===== config.mk =====
export PLATFORM = ihp-sg13g2
export DESIGN_NAME = channel_arbiter_16
export DESIGN_NICKNAME = d
export VERILOG_FILES = /design/src/rtl/channel_arbiter_16_pkg.sv /design/src/rtl/channel_arbiter_16_mux16.sv /design/src/rtl/channel_arbiter_16_rr_pick16.sv /design/src/rtl/channel_arbiter_16.sv
export SDC_FILE = /design/constraint.sdc
export NUM_CORES = 1
export LEC_CHECK = 0
export ABC_CLOCK_PERIOD_IN_PS = 4200
export BUFFER_PORTS_ARGS = -buffer_cell sg13g2_buf_2
export CAP_MARGIN = 20
export CORE_ASPECT_RATIO = 1.25
export CORE_MARGIN = 24
export CORE_UTILIZATION = 56
export CTS_CLUSTER_SIZE = 6
export DETAILED_ROUTE_END_ITERATION = 6
export PLACE_DENSITY_LB_ADDON = 0.15
export SLEW_MARGIN = 20
export SYNTH_ARGS = -nofsm -noshare
export SYNTH_HDL_FRONTEND = slang
export SYNTH_SLANG_ARGS = --single-unit

===== constraint.sdc =====
create_clock -name clk -period 4.2 [get_ports clk]
set_clock_uncertainty 0.15 [all_clocks]
set_input_delay 0.42 -clock clk [delete_from_list [all_inputs] [get_ports clk]]
set_output_delay 0.42 -clock clk [all_outputs]
set_load 0.01 [all_outputs]

===== src/rtl/channel_arbiter_16_pkg.sv =====
// Shared types and constants for the 16-channel round-robin arbiter.
// Holds the FSM encoding, channel count, select width and grant reset value.
package channel_arbiter_16_pkg;

   typedef enum logic [1:0] {
      ST_IDLE  = 2'd0,
      ST_RUN   = 2'd1,
      ST_DRAIN = 2'd2
   } state_e;

   localparam int NUM_CH = 16;
   localparam int SEL_W  = 8;

   // Channel 0 has first priority after reset.
   localparam logic [3:0] LAST_GRANT_RST = 4'd15;

endpackage


===== src/rtl/channel_arbiter_16_mux16.sv =====
// mux16: 16-to-1 data multiplexer.
// Ports: data_i (16*WIDTH), sel_i (4) -> data_o (WIDTH).
module mux16 #(
   parameter int WIDTH = 16
) (
   input  logic [16*WIDTH-1:0] data_i,
   input  logic [3:0]          sel_i,
   output logic [WIDTH-1:0]    data_o
);

   assign data_o = data_i[sel_i*WIDTH +: WIDTH];

endmodule


===== src/rtl/channel_arbiter_16_rr_pick16.sv =====
// rr_pick16: rotating-priority search over 16 requests.
// Ports: req_i (16), last_i (4) -> idx_o (4), found_o. Purely combinational.
module rr_pick16 (
   input  logic [15:0] req_i,
   input  logic [3:0]  last_i,
   output logic [3:0]  idx_o,
   output logic        found_o
);

   logic [3:0] cand;

   // Scan from farthest to nearest so the nearest hit after last_i wins.
   always_comb begin
      idx_o   = '0;
      found_o = 1'b0;
      cand    = '0;
      for (int k = 16; k >= 1; k--) begin
         cand = last_i + 4'(k);
         if (req_i[cand]) begin
            idx_o   = cand;
            found_o = 1'b1;
         end
      end
   end

endmodule


===== src/rtl/channel_arbiter_16.sv =====
// channel_arbiter_16: round-robin arbiter of 16 valid/ready channels into one
// registered output. Ports: clk, rst, enable, req_valid/req_data/req_ready,
// out_valid/out_ready/out_data/out_sel, busy. Optional xfer_count port when
// CHANNEL_ARBITER_16_XFER_CNT_EN is defined.
module channel_arbiter_16
   import channel_arbiter_16_pkg::*;
#(
   parameter int WIDTH = 16
) (
   input  logic                    clk,
   input  logic                    rst,
   input  logic                    enable,
   input  logic [NUM_CH-1:0]       req_valid,
   input  logic [NUM_CH*WIDTH-1:0] req_data,
   output logic [NUM_CH-1:0]       req_ready,
   output logic                    out_valid,
   input  logic                    out_ready,
   output logic [WIDTH-1:0]        out_data,
   output logic [SEL_W-1:0]        out_sel,
`ifdef CHANNEL_ARBITER_16_XFER_CNT_EN
   output logic [15:0]             xfer_count,
`endif
   output logic                    busy
);

   state_e           state_q, state_d;
   logic             valid_q, valid_d;
   logic [WIDTH-1:0] data_q, data_d;
   logic [3:0]       sel_q, sel_d;
   logic [3:0]       last_q, last_d;

   logic [3:0]       pick_idx;
   logic             pick_found;
   logic [WIDTH-1:0] pick_data;
   logic             slot_free;
   logic             grant;

   rr_pick16 u_pick (
      .req_i   (req_valid),
      .last_i  (last_q),
      .idx_o   (pick_idx),
      .found_o (pick_found)
   );

   mux16 #(.WIDTH(WIDTH)) u_mux (
      .data_i (req_data),
      .sel_i  (pick_idx),
      .data_o (pick_data)
   );

   assign slot_free = !valid_q || out_ready;
   assign grant     = (state_q == ST_RUN) && slot_free
                      && pick_found && !rst;

   always_comb begin
      state_d = state_q;
      unique case (state_q)
         ST_IDLE:  if (enable) state_d = ST_RUN;
         ST_RUN:   if (!enable) state_d = ST_DRAIN;
         ST_DRAIN: begin
            if (enable) state_d = ST_RUN;
            else if (slot_free) state_d = ST_IDLE;
         end
         default:  state_d = ST_IDLE;
      endcase
   end

   always_comb begin
      req_ready = '0;
      valid_d   = valid_q;
      data_d    = data_q;
      sel_d     = sel_q;
      last_d    = last_q;
      if (grant) begin
         req_ready[pick_idx] = 1'b1;
         valid_d = 1'b1;
         data_d  = pick_data;
         sel_d   = pick_idx;
         last_d  = pick_idx;
      end else if (out_ready) begin
         valid_d = 1'b0;
      end
   end

   always_ff @(posedge clk) begin
      if (rst) begin
         state_q <= ST_IDLE;
         valid_q <= 1'b0;
         data_q  <= '0;
         sel_q   <= '0;
         last_q  <= LAST_GRANT_RST;
      end else begin
         state_q <= state_d;
         valid_q <= valid_d;
         data_q  <= data_d;
         sel_q   <= sel_d;
         last_q  <= last_d;
      end
   end

`ifdef CHANNEL_ARBITER_16_XFER_CNT_EN
   logic [15:0] cnt_q;

   always_ff @(posedge clk) begin
      if (rst) cnt_q <= '0;
      else if (valid_q && out_ready) cnt_q <= cnt_q + 16'd1;
   end

   assign xfer_count = cnt_q;
`endif

   assign out_valid = valid_q;
   assign out_data  = data_q;
   assign out_sel   = {{(SEL_W-4){1'b0}}, sel_q};
   assign busy      = (state_q == ST_RUN) || (state_q == ST_DRAIN);

endmodule


# Word-level counts from Yosys, hierarchy flattened
# Index checks and enable logic that the tools add are counted.
# op_classes
n_addsub,15
magnitude_cmp,18
n_eq_ne,5
n_shift,1
n_mux,74
n_reduce_logical,11
# ops
operator,n
indexed part select 256 x 9 -> 16 bit,1
less-than comparator 4 x 5 -> 1 bit (second input constant),17
binary-select mux 1 bit (select 4 bit),16
two-way mux 4 bit,16
two-way mux 1 bit,35
adder 4 bit (second input constant),8
adder 4 x 3 -> 4 bit (second input constant),4
two-way mux 16 bit,1
adder 4 x 2 -> 4 bit (second input constant),2
two-way mux 2 bit,4
case mux 2 bit (3 select lines),1
adder 4 x 1 -> 4 bit (second input constant),1
demux 1 bit (select 4 bit),1
greater-or-equal comparator 4 x 1 -> 1 bit (second input constant),1
logical AND 1 bit,4
!= test 2 bit (second input constant),2
!= test 3 bit (second input constant),1
AND reduction 3 bit,1
== test 2 x 1 -> 1 bit (second input constant),1
== test 2 bit (second input constant),1
logical NOT 1 bit,2
logical NOT 2 bit,1
logical OR 1 bit,2
nonzero test 2 bit,1
# word_totals
regBits,27
inputBits,276
output_inout_bits,42
word_cells,129

# Longest topological paths before layout
# Gate-level depths: netlist of the first run.
# logic_depth
ltp_word,23
mapped_depth,20
depth_no_buf,12

# Cells and area by module
# A second synthesis of the first run with hierarchy kept.
# hier_totals
hier_cells,599
area_unflattened_um2,10729.0
# by_module_without_submodules
mod,instances,cells_per_inst,area_per_inst_um2,seq_area_each_um2
rr_pick16,1,333,4759.0,0.0
mux16,1,135,3384.5,0.0
channel_arbiter_16,1,131,2585.5,1322.7

# Worst setup path after synthesis of the first run
# No wires, ideal clock.
# synth_timing
path_kind,input -> output
startpoint,input req_valid[6]
endpoint,output req_ready[0]
t_arrival_ns,2.319
required_ns,3.630
slack_ns,1.311
path_stages,17
path_buffers,6
path_cell_list,buf_1 > mux2_1 > mux4_1 > a21o_1 > buf_4 > mux2_1 > a221oi_1 > a221oi_1 > or3_1 > buf_4 > nand2_2 > buf_4 > buf_8 > buf_8 > nor2b_1 > nor2b_2 > and2_1
# synth_between
elab_chain_len,23
elab_cells_between_ends,72
classes_between,2 x order compare; 67 x mux; 3 x reduce/logical
# synth_rtl
item,line_no,text
"start, declared",channel_arbiter_16.sv:13,"input logic [NUM_CH-1:0] req_valid,"
binary-select mux 1 bit (select 4 bit),channel_arbiter_16_rr_pick16.sv:19,if (req_i[cand]) begin
two-way mux 1 bit (implied by the code),channel_arbiter_16_rr_pick16.sv:19,
two-way mux 4 bit (16 in series),channel_arbiter_16_rr_pick16.sv:19,
less-than comparator 4 x 5 -> 1 bit (implied by the code) or greater-or-equal comparator 4 x 1 -> 1 bit (tied branches),channel_arbiter_16.sv:75,req_ready[pick_idx] = 1'b1;
logical AND 1 bit (implied by the code),channel_arbiter_16.sv:75,
two-way mux 1 bit (implied by the code),channel_arbiter_16.sv:75,
demux 1 bit (select 4 bit),channel_arbiter_16.sv:75,
two-way mux 16 bit *,channel_arbiter_16.sv:74,if (grant) begin
"end, declared",channel_arbiter_16.sv:15,"output logic [NUM_CH-1:0] req_ready,"
# Every way passes the cells marked *; elsewhere a longest branch is shown, timed or not. The select of a mux whose other input is x is not followed.

# Worst setup path after layout of the first run
# layout_timing
startpoint,register last_q[0]
endpoint,output req_ready[3]
# layout_between
elab_chain_len,23
elab_cells_between_ends,87
classes_between,15 x add/sub; 2 x order compare; 67 x mux; 3 x reduce/logical
# layout_rtl
item,line_no,text
"start, declared",channel_arbiter_16.sv:30,"logic [3:0] last_q, last_d;"
"start signal, assigned",channel_arbiter_16.sv:97,last_q <= last_d;
adder 4 bit or binary-select mux 1 bit (select 4 bit) (tied branches),"channel_arbiter_16_rr_pick16.sv:18, channel_arbiter_16_rr_pick16.sv:19",
binary-select mux 1 bit (select 4 bit) or two-way mux 1 bit (tied branches),channel_arbiter_16_rr_pick16.sv:19,
two-way mux 1 bit (implied by the code) or two-way mux 4 bit (tied branches),channel_arbiter_16_rr_pick16.sv:19,
two-way mux 4 bit (15 in series),channel_arbiter_16_rr_pick16.sv:19,
less-than comparator 4 x 5 -> 1 bit (implied by the code) or greater-or-equal comparator 4 x 1 -> 1 bit (tied branches),channel_arbiter_16.sv:75,
logical AND 1 bit (implied by the code),channel_arbiter_16.sv:75,
two-way mux 1 bit (implied by the code),channel_arbiter_16.sv:75,
demux 1 bit (select 4 bit),channel_arbiter_16.sv:75,
two-way mux 16 bit *,channel_arbiter_16.sv:74,
# Marks and branches as above.

==> run summary, run 1 <==
* 0 — antenna-violating nets left
* 0.865 — Combinational Power Share
* 207 um — floorplan die height
* Metal2 — gr busiest metal
* 5 — TritonCTS Buffers
* 0.0165 — Metal4 Usage GRT
* 38.9 um — wire length per cell after detailed routing
* 3630 ps — required time worst endpoint
* 5 — number of buffer and inverter stages on the critical path
* 0 — number of hold violations in the final report
* 4.68 mV — largest voltage drop on the vdd net
* 27 — post-synthesis register bit count
* 0 — initial antenna violation count
* 7,481 — total number of vias
* 540 ps — slew of the pin with the lowest slew margin
* 0.147 — total global routing track utilization
* 0 — global route overflow
* 30 ps — clock slew at reported path FFs
* buf_2 — most common cell after layout, fill and taps aside
* a221oi_1 — library cell contributing the largest single delay on the critical path
* 7,412 — via count of the first global-routing pass
* buf_1 -> buf_1 -> a21oi_1 -> a221oi_1 -> buf_1 -> nand4_1 -> or4_1 -> nor3_1 -> nand4_1 -> nand4_1 -> buf_1 -> nor2_1 -> and2_1 -> and2_1 -> buf_2 — worst path cell trace
* 0.097 — part of the power in registers
* 0 — antenna diode count
* 0.117 — sequential area share after synthesis
* 0.701 — final core utilization
* 0 — number of slew-limit violations in the final report
* 140 ps — later-pin clock latency in the skew report
* 41,100 um — final wirelength
* 313 — number of port buffers
* 294 nW/um2 — Power Dens Cells
* 41 — number of rows in the core area
* 18,100 um — Detail Route Metal3 WL
* register — crit path launch type
* 1.70 mW — Psw
* done — clock tree from TritonCTS
* 0.784 — slew margin rel.
* 3660 um — routed wire length on Metal4
* 451 nW — leak pwr
* 3200 ps — worst endpoint data arrival time
* simple AND/OR/NAND/NOR gates — Worst path top cell family by delay
* 19,100 um — Metal2 layer wirelength in the final routing
* 318 — total I/O pin count
* 857 — violation count after the first detailed-routing iteration
* 0.322 — share of final-layout standard cells stronger than drive strength 1
* 1320 um2 — sequential cell area in the final layout
* no — RSZ-0062 raised after global routing
* 2 — deepest level of the CTS H-tree
* 370 ps — CP max stage delay
* 21.9% — area added between synthesis and finish
* 0.420 — switching share of power
* 58,400 um — first-pass GRT wire length
* 11,300 um2 — combined area of all synthesized cells
* 0 — count of unresolved DRC violations after routing
* 0 — hold-fix buffers at CTS
* 0.038 — clock network fraction of total power
* 0.575 — initial core utilization
* 15.7 um2 — synthesized area divided by synthesized cell count
* 8 — critical path peak fanout
* 9 — maximum number of pins on one net before global-route repair
* 0 — Resized cells post-CTS
* 0 ps — setup total negative slack
* buf_1 — Crit path top cell by count
* 0.223 — Global Route Metal3 Usage
* 719 — Post-Synthesis Cells
* 1,333 — total number of nets in the final design
* 0.897 — Period Utilization, post-route
* 7.08 — post-DR vias/cell
* 8340 um2 — area of the multi-input gates
* completed — status
* 2.35 mW — design internal power
* 0 — setup violation total in the final timing report
* 0 — number of max-cap violations
* 0.713 — routability congestion estimate from global placement
* 2 — number of buffers on the longest clock path
* reg2out — critical path type
* 3770 ps — post-layout minimum cycle time
* 322 x buf_2, 86 x mux4_1, 81 x buf_1 — most used cells in the layout excluding fill and tap cells
* 0 — total setup buffers inserted after CTS
* 266 MHz — Max Clk Rate
* 36,200 um2 — overall die area
* output pin — Crit. End Element
* 27 — clk sinks
* reg2reg — type of the worst min-delay path
* 0 — number of max-fanout violations in the final report
* 0 — Tap Cells
* 36,500 um — HPWL Detailed
* 1 — Yosys Warn Count
* buf_8 — clock root buffer
* 175 um — overall die width
* 40 — count of cell types in the netlist
* 0.368 — grt Metal2 use
* 5 — number of search-and-repair iterations in the first detailed-routing pass
* 996 — Fill cells
* 19,600 um2 — Floorplan Core Area
registers in the layout, indices dropped and copies added, names as in the netlist:
name,cells
sel_q,4
out_valid,1
last_q,4
out_data,16
state_q,2
metrics by stage:
| step | cells | instance area (um2) | hold slack [ps] | power, mW | setup WS [ps] |
|---|---|---|---|---|---|
| 2_1_floorplan | 748 | 11500 | 106 | 3.49 | 1310 |
| 3_3_place_gp | 1050 | 13600 | 121 | 3.80 | 618 |
| 3_5_place_dp | 1050 | 13600 | 123 | 3.83 | 514 |
| 4_1_cts | 1056 | 13800 | 130 | 3.99 | 495 |
| 5_1_grt | 1056 | 13800 | 142 | 4.25 | 246 |
| 6_report | 1056 | 13800 | 126 | 4.04 | 434 |
kinds of logic after synthesis:
| logic type | after synthesis | share of synthesized area |
|---|---|---|
| other | 2 | 0.00129 |
| AOI/OAI and AO/OA | 174 | 0.175 |
| buffers and inverters | 145 | 0.143 |
| muxes | 127 | 0.356 |
| and+or+nand+nor | 234 | 0.194 |
| xor gates and xnor gates | 10 | 0.0129 |
| DFF | 27 | 0.117 |
routing by layer:
metal,vias up,part of all wire
Metal1,3495,-
Metal2,3471,0.47
Metal3,496,0.44
Metal4,19,0.089
Metal5,-,0.0041
Yosys cell counts:
library cell	count	share of area
or2_1	11	0.0088
mux2_1	41	0.066
nor2b_1	15	0.012
xnor2_1	9	0.012
o21ai_1	38	0.031
dfrbpq_1	27	0.12
and2_1	35	0.028
mux4_1	86	0.29
a21oi_1	43	0.035
buf_16	5	0.020
nor2_1	31	0.020
buf_8	19	0.040
nor3_2	2	0.0029
nand2_1	37	0.024
buf_2	25	0.020
a21oi_2	3	0.0039
nor3_1	20	0.016
nand2_2	2	0.0019
tielo	1	0.00064
inv_2	1	0.00064
a21o_1	14	0.016
nor2_2	2	0.0019
nand3b_1	9	0.010
buf_4	12	0.015
inv_4	1	0.00096
or4_1	2	0.0026
a221oi_1	54	0.069
xor2_1	1	0.0013
buf_1	40	0.026
tiehi	1	0.00064
and3_1	15	0.017
nor2b_2	2	0.0023
or3_1	3	0.0034
a22oi_1	22	0.021
and4_1	3	0.0039
nand4_1	13	0.013
nand2b_1	9	0.0072
inv_1	42	0.020
nor4_1	8	0.0077
nand3_1	15	0.012
power groups by stage:
stage	logic [mW]	clock network, mW	registers (mW)
2_1_floorplan	3.10	0	0.391
3_3_place_gp	3.40	0	0.395
3_5_place_dp	3.43	0	0.396
4_1_cts	3.44	0.152	0.393
5_1_grt	3.69	0.162	0.395
6_report	3.50	0.152	0.393
cell type report:
type / count / area share
clock buffers: 5 / 0.00857
clock inverters: 1 / 0.000395
inverters: 44 / 0.0179
multi-input cells: 545 / 0.606
flip-flops and latches: 27 / 0.0961
tie cells: 31 / 0.0163
repair buffers: 403 / 0.255
final timing paths:
kind / slack [ps] / cells past startpoint / to / start
max: 430 / 15 / req_ready[3] / last_q[0]
min: 130 / 1 / state_q[0] / state_q[1]
max reg2reg: 460 / 16 / out_data[13] / last_q[0]
min reg2reg: 130 / 1 / state_q[0] / state_q[1]
No activity file was read; power rests on OpenSTA's default activity.
==> run 2, diff against run 1 <==
--- a/config.mk
+++ b/config.mk
@@ -5,6 +5,7 @@
 export SDC_FILE = /design/constraint.sdc
 export NUM_CORES = 1
 export LEC_CHECK = 0
+export ABC_AREA = 1
 export ABC_CLOCK_PERIOD_IN_PS = 4200
 export BUFFER_PORTS_ARGS = -buffer_cell sg13g2_buf_2
 export CAP_MARGIN = 20
==> run summary, run 2 <==
* 5 — TritonCTS Buffers, unchanged
* nand2_1 — library cell occupying the most area in the post-synthesis netlist, was mux4_1
* 3010 um — routed wire length on Metal4, was 3660 um
* 0.906 — Period Utilization, post-route, was 0.897
* 3810 ps — post-layout minimum cycle time, was 3770 ps
* 0 — setup violation total in the final timing report, unchanged
* 0.654 — routability congestion estimate from global placement, was 0.713
* nand2_1 21%, dfrbpq_1 12%, nand3_1 12% — top cells by area, synth, was mux4_1 29%, dfrbpq_1 12%, a221oi_1 6.9%
* 13,600 um2 — Cell Area, Placed, about the same
* 5.21 mV — largest voltage drop on the vdd net, was 4.68 mV
* 8,907 — total number of vias, was 7,481
* 0.147 — total global routing track utilization, about the same
* reg2reg — type of the worst min-delay path, unchanged
* 26.8 um — wire length per cell after detailed routing, was 38.9 um
* 0 — number of hold violations in the final report, unchanged
* 0 — initial antenna violation count, unchanged
* 16 — number of flip-flops under the largest register name, unchanged
* 0 — Resized cells post-CTS, unchanged
* 3630 ps — required time worst endpoint, about the same
* 376 nW — leak pwr, was 451 nW
* 150 ps — later-pin clock latency in the skew report, was 140 ps
* 231 nW/um2 — Power Dens Cells, was 294 nW/um2
* nand2_1 — Crit path top cell by count, was buf_1
* 204 um — floorplan die height, was 207 um
* 9.86 um2 — synthesized area divided by synthesized cell count, was 15.7 um2
* 1,105 — Post-Synthesis Cells, was 719
* done — clock tree from TritonCTS, unchanged
* 315 x nand2_1, 167 x nor2_1, 139 x nand3_1, 67 x nand4_1, 65 x a21oi_1 — list of most frequent post-synthesis cells, was 86 x mux4_1, 54 x a221oi_1, 43 x a21oi_1, 42 x inv_1, 41 x mux2_1
* 58,200 um — first-pass GRT wire length, was 58,400 um
* 5 — number of search-and-repair iterations in the first detailed-routing pass, unchanged
* 0 — count of unresolved DRC violations after routing, unchanged
* 142 ps — worst hold slack, was 126 ps
* buf_8 — clock root buffer, unchanged
* last_q[1] — Worst setup startpoint, was last_q[0]
* register — crit path launch type, unchanged
* 0.121 — sequential area share after synthesis, was 0.117
* output pin — Crit. End Element, unchanged
* no — RSZ-0062 raised after global routing, unchanged
* 0 ps — setup total negative slack, unchanged
* dfrbpq_1 — library cell contributing the largest single delay on the critical path, was a221oi_1
* 10,900 um2 — combined area of all synthesized cells, was 11,300 um2
* 40 — number of rows in the core area, was 41
* 1 — Yosys Warn Count, unchanged
* 17,200 um — Detail Route Metal3 WL, was 18,100 um
* 387 ps — slew of the pin with the lowest slew margin, was 540 ps
* 1,764 — total number of nets in the final design, was 1,333
* 9 — maximum number of pins on one net before global-route repair, unchanged
* 27 — post-synthesis register bit count, unchanged
* 27 — clk sinks, unchanged
* completed — status, unchanged
* 315 x nand2_1, 315 x buf_2, 167 x nor2_1 — most used cells in the layout excluding fill and tap cells, was 322 x buf_2, 86 x mux4_1, 81 x buf_1
* 0 — number of max-fanout violations in the final report, unchanged
* 0 — antenna-violating nets left, unchanged
* reg2out — critical path type, unchanged
* dfrbpq_1 — prevailing post-synth register cell, unchanged
* 30 ps — clock slew at reported path FFs, about the same
* 0.273 — share of final-layout standard cells stronger than drive strength 1, was 0.322
* 0.732 — final core utilization, was 0.701
* 39,800 um — final wirelength, was 41,100 um
* 2 — number of buffers on the longest clock path, unchanged
* 263 MHz — Max Clk Rate, was 266 MHz
* 260 ps — CP max stage delay, was 370 ps
* 318 — total I/O pin count, unchanged
* 0 — total setup buffers inserted after CTS, unchanged
* 0 — hold-fix buffers at CTS, unchanged
* 173 um — overall die width, was 175 um
* 32 — count of cell types in the netlist, was 40
* 0 — global route overflow, unchanged
* 13,800 um2 — post-layout instance area, about the same
* last_q[2] — worst reg2reg startpoint, was last_q[0]
* 3240 ps — worst endpoint data arrival time, was 3200 ps
* 0 — number of slew-limit violations in the final report, unchanged
* 8 — critical path peak fanout, unchanged
* 5.99 — post-DR vias/cell, was 7.08
* state_q[0] — startpoint of the lowest-slack hold path, was state_q[1]
* 35,200 um2 — overall die area, was 36,200 um2
* 0 — number of max-cap violations, unchanged
* 820 — violation count after the first detailed-routing iteration, was 857
* 0 — Tap Cells, unchanged
* 313 — number of port buffers, unchanged
* 26.2% — area added between synthesis and finish, was 21.9%
* 0.846 — slew margin rel., was 0.784
* 19,600 um — Metal2 layer wirelength in the final routing, was 19,100 um
* nand2_1 — most instantiated library cell after synthesis, was mux4_1
* 35,200 um — HPWL Detailed, was 36,500 um
* 8,430 — via count of the first global-routing pass, was 7,412
* 0 — antenna diode count, unchanged
* 0.580 — initial core utilization, was 0.575
* 2 — deepest level of the CTS H-tree, unchanged
* 18,800 um2 — Floorplan Core Area, was 19,600 um2
* 0.210 — fraction of post-synthesis cell area in the top cell type by area, was 0.290
==> run 2: cell count changes in the layout (fill, tap and decap cells not counted), moves of 35 or more <==
| cell | before | now |
|---|---|---|
| mux2_1 | 41 | 2 |
| nand4_1 | 13 | 67 |
| nand3_1 | 15 | 139 |
| and2_1 | 35 | 0 |
| mux4_1 | 86 | 0 |
| nand2_1 | 37 | 315 |
| nor2_1 | 31 | 167 |
| a221oi_1 | 54 | 0 |
==> run 2: layer usage <==
layer,vias up,track usage,part of all wire
Metal1,4353,-,-
Metal2,4030,0.371,0.49
Metal3,518,0.225,0.43
Metal4,6,0.00675,0.075
Metal5,-,0,0.0011
==> run 2: stage by stage <==
| step | instances | power (mW) | setup slack (ps) |
|---|---|---|---|
| after floorplan | 1134 | 2.47 | 1440 |
| after global placement | 1481 | 2.92 | 672 |
| final | 1487 | 3.17 | 394 |
| after CTS | 1487 | 3.11 | 467 |
| after detailed placement | 1481 | 2.95 | 636 |
| after global routing | 1487 | 3.46 | 4.86 |
==> run 2: logic make-up (layout without fill, tap and decap cells) <==
family	count (synthesis)	in the layout	share of synthesized area
muxes	2	2	0.00333
AOI/OAI and AO/OA	111	111	0.101
xor gates and xnor gates	12	12	0.0160
other	2	31	0.00133
buffers and inverters	146	499	0.140
and+or+nand+nor	805	805	0.617
DFF	27	27	0.121
==> run 2: area by class of cell <==
class,instances,area [um2]
Fill cell,1072,5050
Timing Repair Buffer,425,3660
Tie cell,31,225
Clock inverter,1,5.44
Sequential cell,27,1320
Clock buffer,5,118
Inverter,68,394
Multi-Input combinational cell,930,8030
==> run 2: critical path, delay by kind of cell (launching register included) <==
kind / cells / cell delay [ps]
buf+inv: 7 / 1000
simple gates: 19 / 1560
compound gates: 2 / 260
flops: 1 / 260
==> run 2: path summary, 6_finish.rpt <==
check                      end  slack, ps  depth (start not counted)
setup / recovery  req_ready[8]        390                         28
hold / removal      state_q[0]        140                          1
setup reg to reg   out_data[4]        520                         35
hold reg to reg     state_q[0]        140                          1
==> run 2: report_power, final <==
| group | switching (mW) | internal (mW) |
|---|---|---|
| Sequential | 0.0116 | 0.372 |
| Clock | 0.0630 | 0.0887 |
| Combinational | 1.74 | 0.893 |
==> run 3, diff against run 2 <==
--- a/config.mk
+++ b/config.mk
@@ -5,7 +5,6 @@
 export SDC_FILE = /design/constraint.sdc
 export NUM_CORES = 1
 export LEC_CHECK = 0
-export ABC_AREA = 1
 export ABC_CLOCK_PERIOD_IN_PS = 4200
 export BUFFER_PORTS_ARGS = -buffer_cell sg13g2_buf_2
 export CAP_MARGIN = 20
@@ -15,6 +14,8 @@
 export CTS_CLUSTER_SIZE = 6
 export DETAILED_ROUTE_END_ITERATION = 6
 export PLACE_DENSITY_LB_ADDON = 0.15
+export SETUP_SLACK_MARGIN = 0.4
+export SKIP_CTS_REPAIR_TIMING = 1
 export SLEW_MARGIN = 20
 export SYNTH_ARGS = -nofsm -noshare
 export SYNTH_HDL_FRONTEND = slang
==> run summary, run 3 (same netlist as run 1, synthesis figures left out) <==
* completed — status, unchanged
* 16 — number of flip-flops under the largest register name, unchanged
* 4.15 mV — largest voltage drop on the vdd net, was 5.21 mV
* reg2reg — type of the worst min-delay path, unchanged
* 207 um — floorplan die height, was 204 um
* buf_2 — most common cell after layout, fill and taps aside
* 36,500 um — HPWL Detailed, was 35,200 um
* 0 — antenna-violating nets left, unchanged
* 1,050 — count of placed standard cells including taps, was 1,481
* 19,600 um2 — Floorplan Core Area, was 18,800 um2
* 13,900 um2 — post-layout instance area, was 13,800 um2
* last_q[2] — worst reg2reg startpoint, unchanged
* 16 — depth of the most critical reg-to-reg path, was 35
* 0.793 — slew margin rel., was 0.846
* out_data[13] — critical register-to-register path endpoint, was out_data[4]
* 3070 ps — worst endpoint data arrival time, was 3240 ps
* 318 — total I/O pin count, unchanged
* 0 — number of max-fanout violations in the final report, unchanged
* 175 um — overall die width, was 173 um
* state_q[1] — startpoint of the lowest-slack hold path, was state_q[0]
* 445 nW — leak pwr, was 376 nW
* 1,353 — total number of nets in the final design, was 1,764
* 0 ps — setup total negative slack, unchanged
* req_ready[3] — endpoint of the worst setup timing path, was req_ready[8]
* register — crit path launch type, unchanged
* output pin — Crit. End Element, unchanged
* 3630 ps — required time worst endpoint, about the same
* 0.147 — total global routing track utilization, about the same
* 58,400 um — first-pass GRT wire length, was 58,200 um
* 0 — number of max-cap violations, unchanged
* 275 MHz — Max Clk Rate, was 263 MHz
* yes — RSZ-0062 raised after global routing, was no
* 975 — Fill cells, was 1,072
* 0 — count of unresolved DRC violations after routing, unchanged
* 0 — setup violation total in the final timing report, unchanged
* reg2out — critical path type, unchanged
* 292 nW/um2 — Power Dens Cells, was 231 nW/um2
* last_q[2] — Worst setup startpoint, was last_q[1]
* buf_8 — clock root buffer, unchanged
* 0.575 — initial core utilization, was 0.580
* 2 — deepest level of the CTS H-tree, unchanged
* 313 — number of port buffers, unchanged
* 30 ps — clock slew at reported path FFs, about the same
* 0 — global route overflow, unchanged
* 332 x buf_2, 91 x buf_1, 86 x mux4_1 — most used cells in the layout excluding fill and tap cells, was 315 x nand2_1, 315 x buf_2, 167 x nor2_1
* 0.709 — final core utilization, was 0.732
* 0 — Tap Cells, unchanged
* 140 ps — later-pin clock latency in the skew report, was 150 ps
* 0 — number of hold violations in the final report, unchanged
* 519 ps — slew of the pin with the lowest slew margin, was 387 ps
* 36,200 um2 — overall die area, was 35,200 um2
* 0.327 — share of final-layout standard cells stronger than drive strength 1, was 0.273
* 650 ps — flop2flop setup slack, was 520 ps
* 7,542 — total number of vias, was 8,907
* 5 — TritonCTS Buffers, unchanged
* 38.4 um — wire length per cell after detailed routing, was 26.8 um
* 9 — maximum number of pins on one net before global-route repair, unchanged
* 7.01 — post-DR vias/cell, was 5.99
* 27 — clk sinks, unchanged
* 0 — number of slew-limit violations in the final report, unchanged
* 1,076 — post-layout instance count excluding filler cells, was 1,487
* 0 — antenna diode count, unchanged
* 0.866 — Period Utilization, post-route, was 0.906
* 5 — number of search-and-repair iterations in the first detailed-routing pass, unchanged
* 3640 ps — post-layout minimum cycle time, was 3810 ps
* done — clock tree from TritonCTS, unchanged
* 808 — violation count after the first detailed-routing iteration, was 820
* 8 — critical path peak fanout, unchanged
* 41 — number of rows in the core area, was 40
* 7,412 — via count of the first global-routing pass, was 8,430
* 41,300 um — final wirelength, was 39,800 um
* 13,600 um2 — Cell Area, Placed, about the same
* 0.713 — routability congestion estimate from global placement, was 0.654
* 0 — initial antenna violation count, unchanged
* 2 — number of buffers on the longest clock path, unchanged
* 23.4% — area added between synthesis and finish, was 26.2%
## run 3: cell types whose count changed in the layout (fill, tap and decap cells not counted), moves of 22 or more
cell,change
nand2_1,-278
nor2_1,-137
nand3_1,-124
mux4_1,+86
a221oi_1,+54
nand4_1,-54
mux2_1,+39
and2_1,+35
nor2b_1,-30
nand2_2,-28
a21oi_1,-22
## run 3: final cells by class
cell class,count,area (um2),share of cell area
tie cells,31,225,0.0161
clock inverters,1,5.44,0.000391
repair buffers,423,3670,0.264
flip-flops and latches,27,1320,0.0949
clock buffers,5,118,0.00846
inverters,44,247,0.0177
multi-input cells,545,8340,0.599
## run 3: worst min-delay path by stage
stage	endpoint	slack [ps]	depth (start not counted)
3_3_place_gp	state_q[0]	120	1
3_5_place_dp	state_q[0]	120	1
4_1_cts	state_q[0]	130	1
5_1_grt	state_q[0]	140	1
2_1_floorplan	state_q[0]	110	1
6_report	state_q[0]	130	1
## run 3: per-layer routing
layer | global-route usage | vias up | wire length (um)
Metal1 | - | 3539 | -
Metal5 | 0 | - | 115
Metal3 | 0.223 | 495 | 18200
Metal4 | 0.0165 | 12 | 4060
Metal2 | 0.368 | 3496 | 18900
## run 3: metrics by stage
| stage | setup WS, ps | hold slack (ps) | power [mW] |
|---|---|---|---|
| after global routing | 377 | 142 | 4.29 |
| after detailed placement | 514 | 123 | 3.83 |
| after floorplan | 1310 | 106 | 3.49 |
| after global placement | 618 | 121 | 3.80 |
| final | 562 | 126 | 4.07 |
| after CTS | 495 | 130 | 3.99 |
## run 3: critical path: stages, from the launching register on
cell and delay (ps):
dfrbpq_1 230, buf_1 190, buf_1 180, xnor2_1 230, mux2_1 280, mux2_1 170
buf_1 170, or4_1 240, nor3_1 100, nand4_1 290, nand4_1 210, buf_1 190
nor2_1 110, and2_1 140, and2_1 90, buf_2 100
## run 3: where the power goes
| part | switching, mW | internal (mW) | total [mW] |
|---|---|---|---|
| clock | 0.0628 | 0.0887 | 0.152 |
| combinational | 1.62 | 1.91 | 3.53 |
| sequential | 0.0157 | 0.377 | 0.393 |
| total | 1.70 | 2.38 | 4.07 |
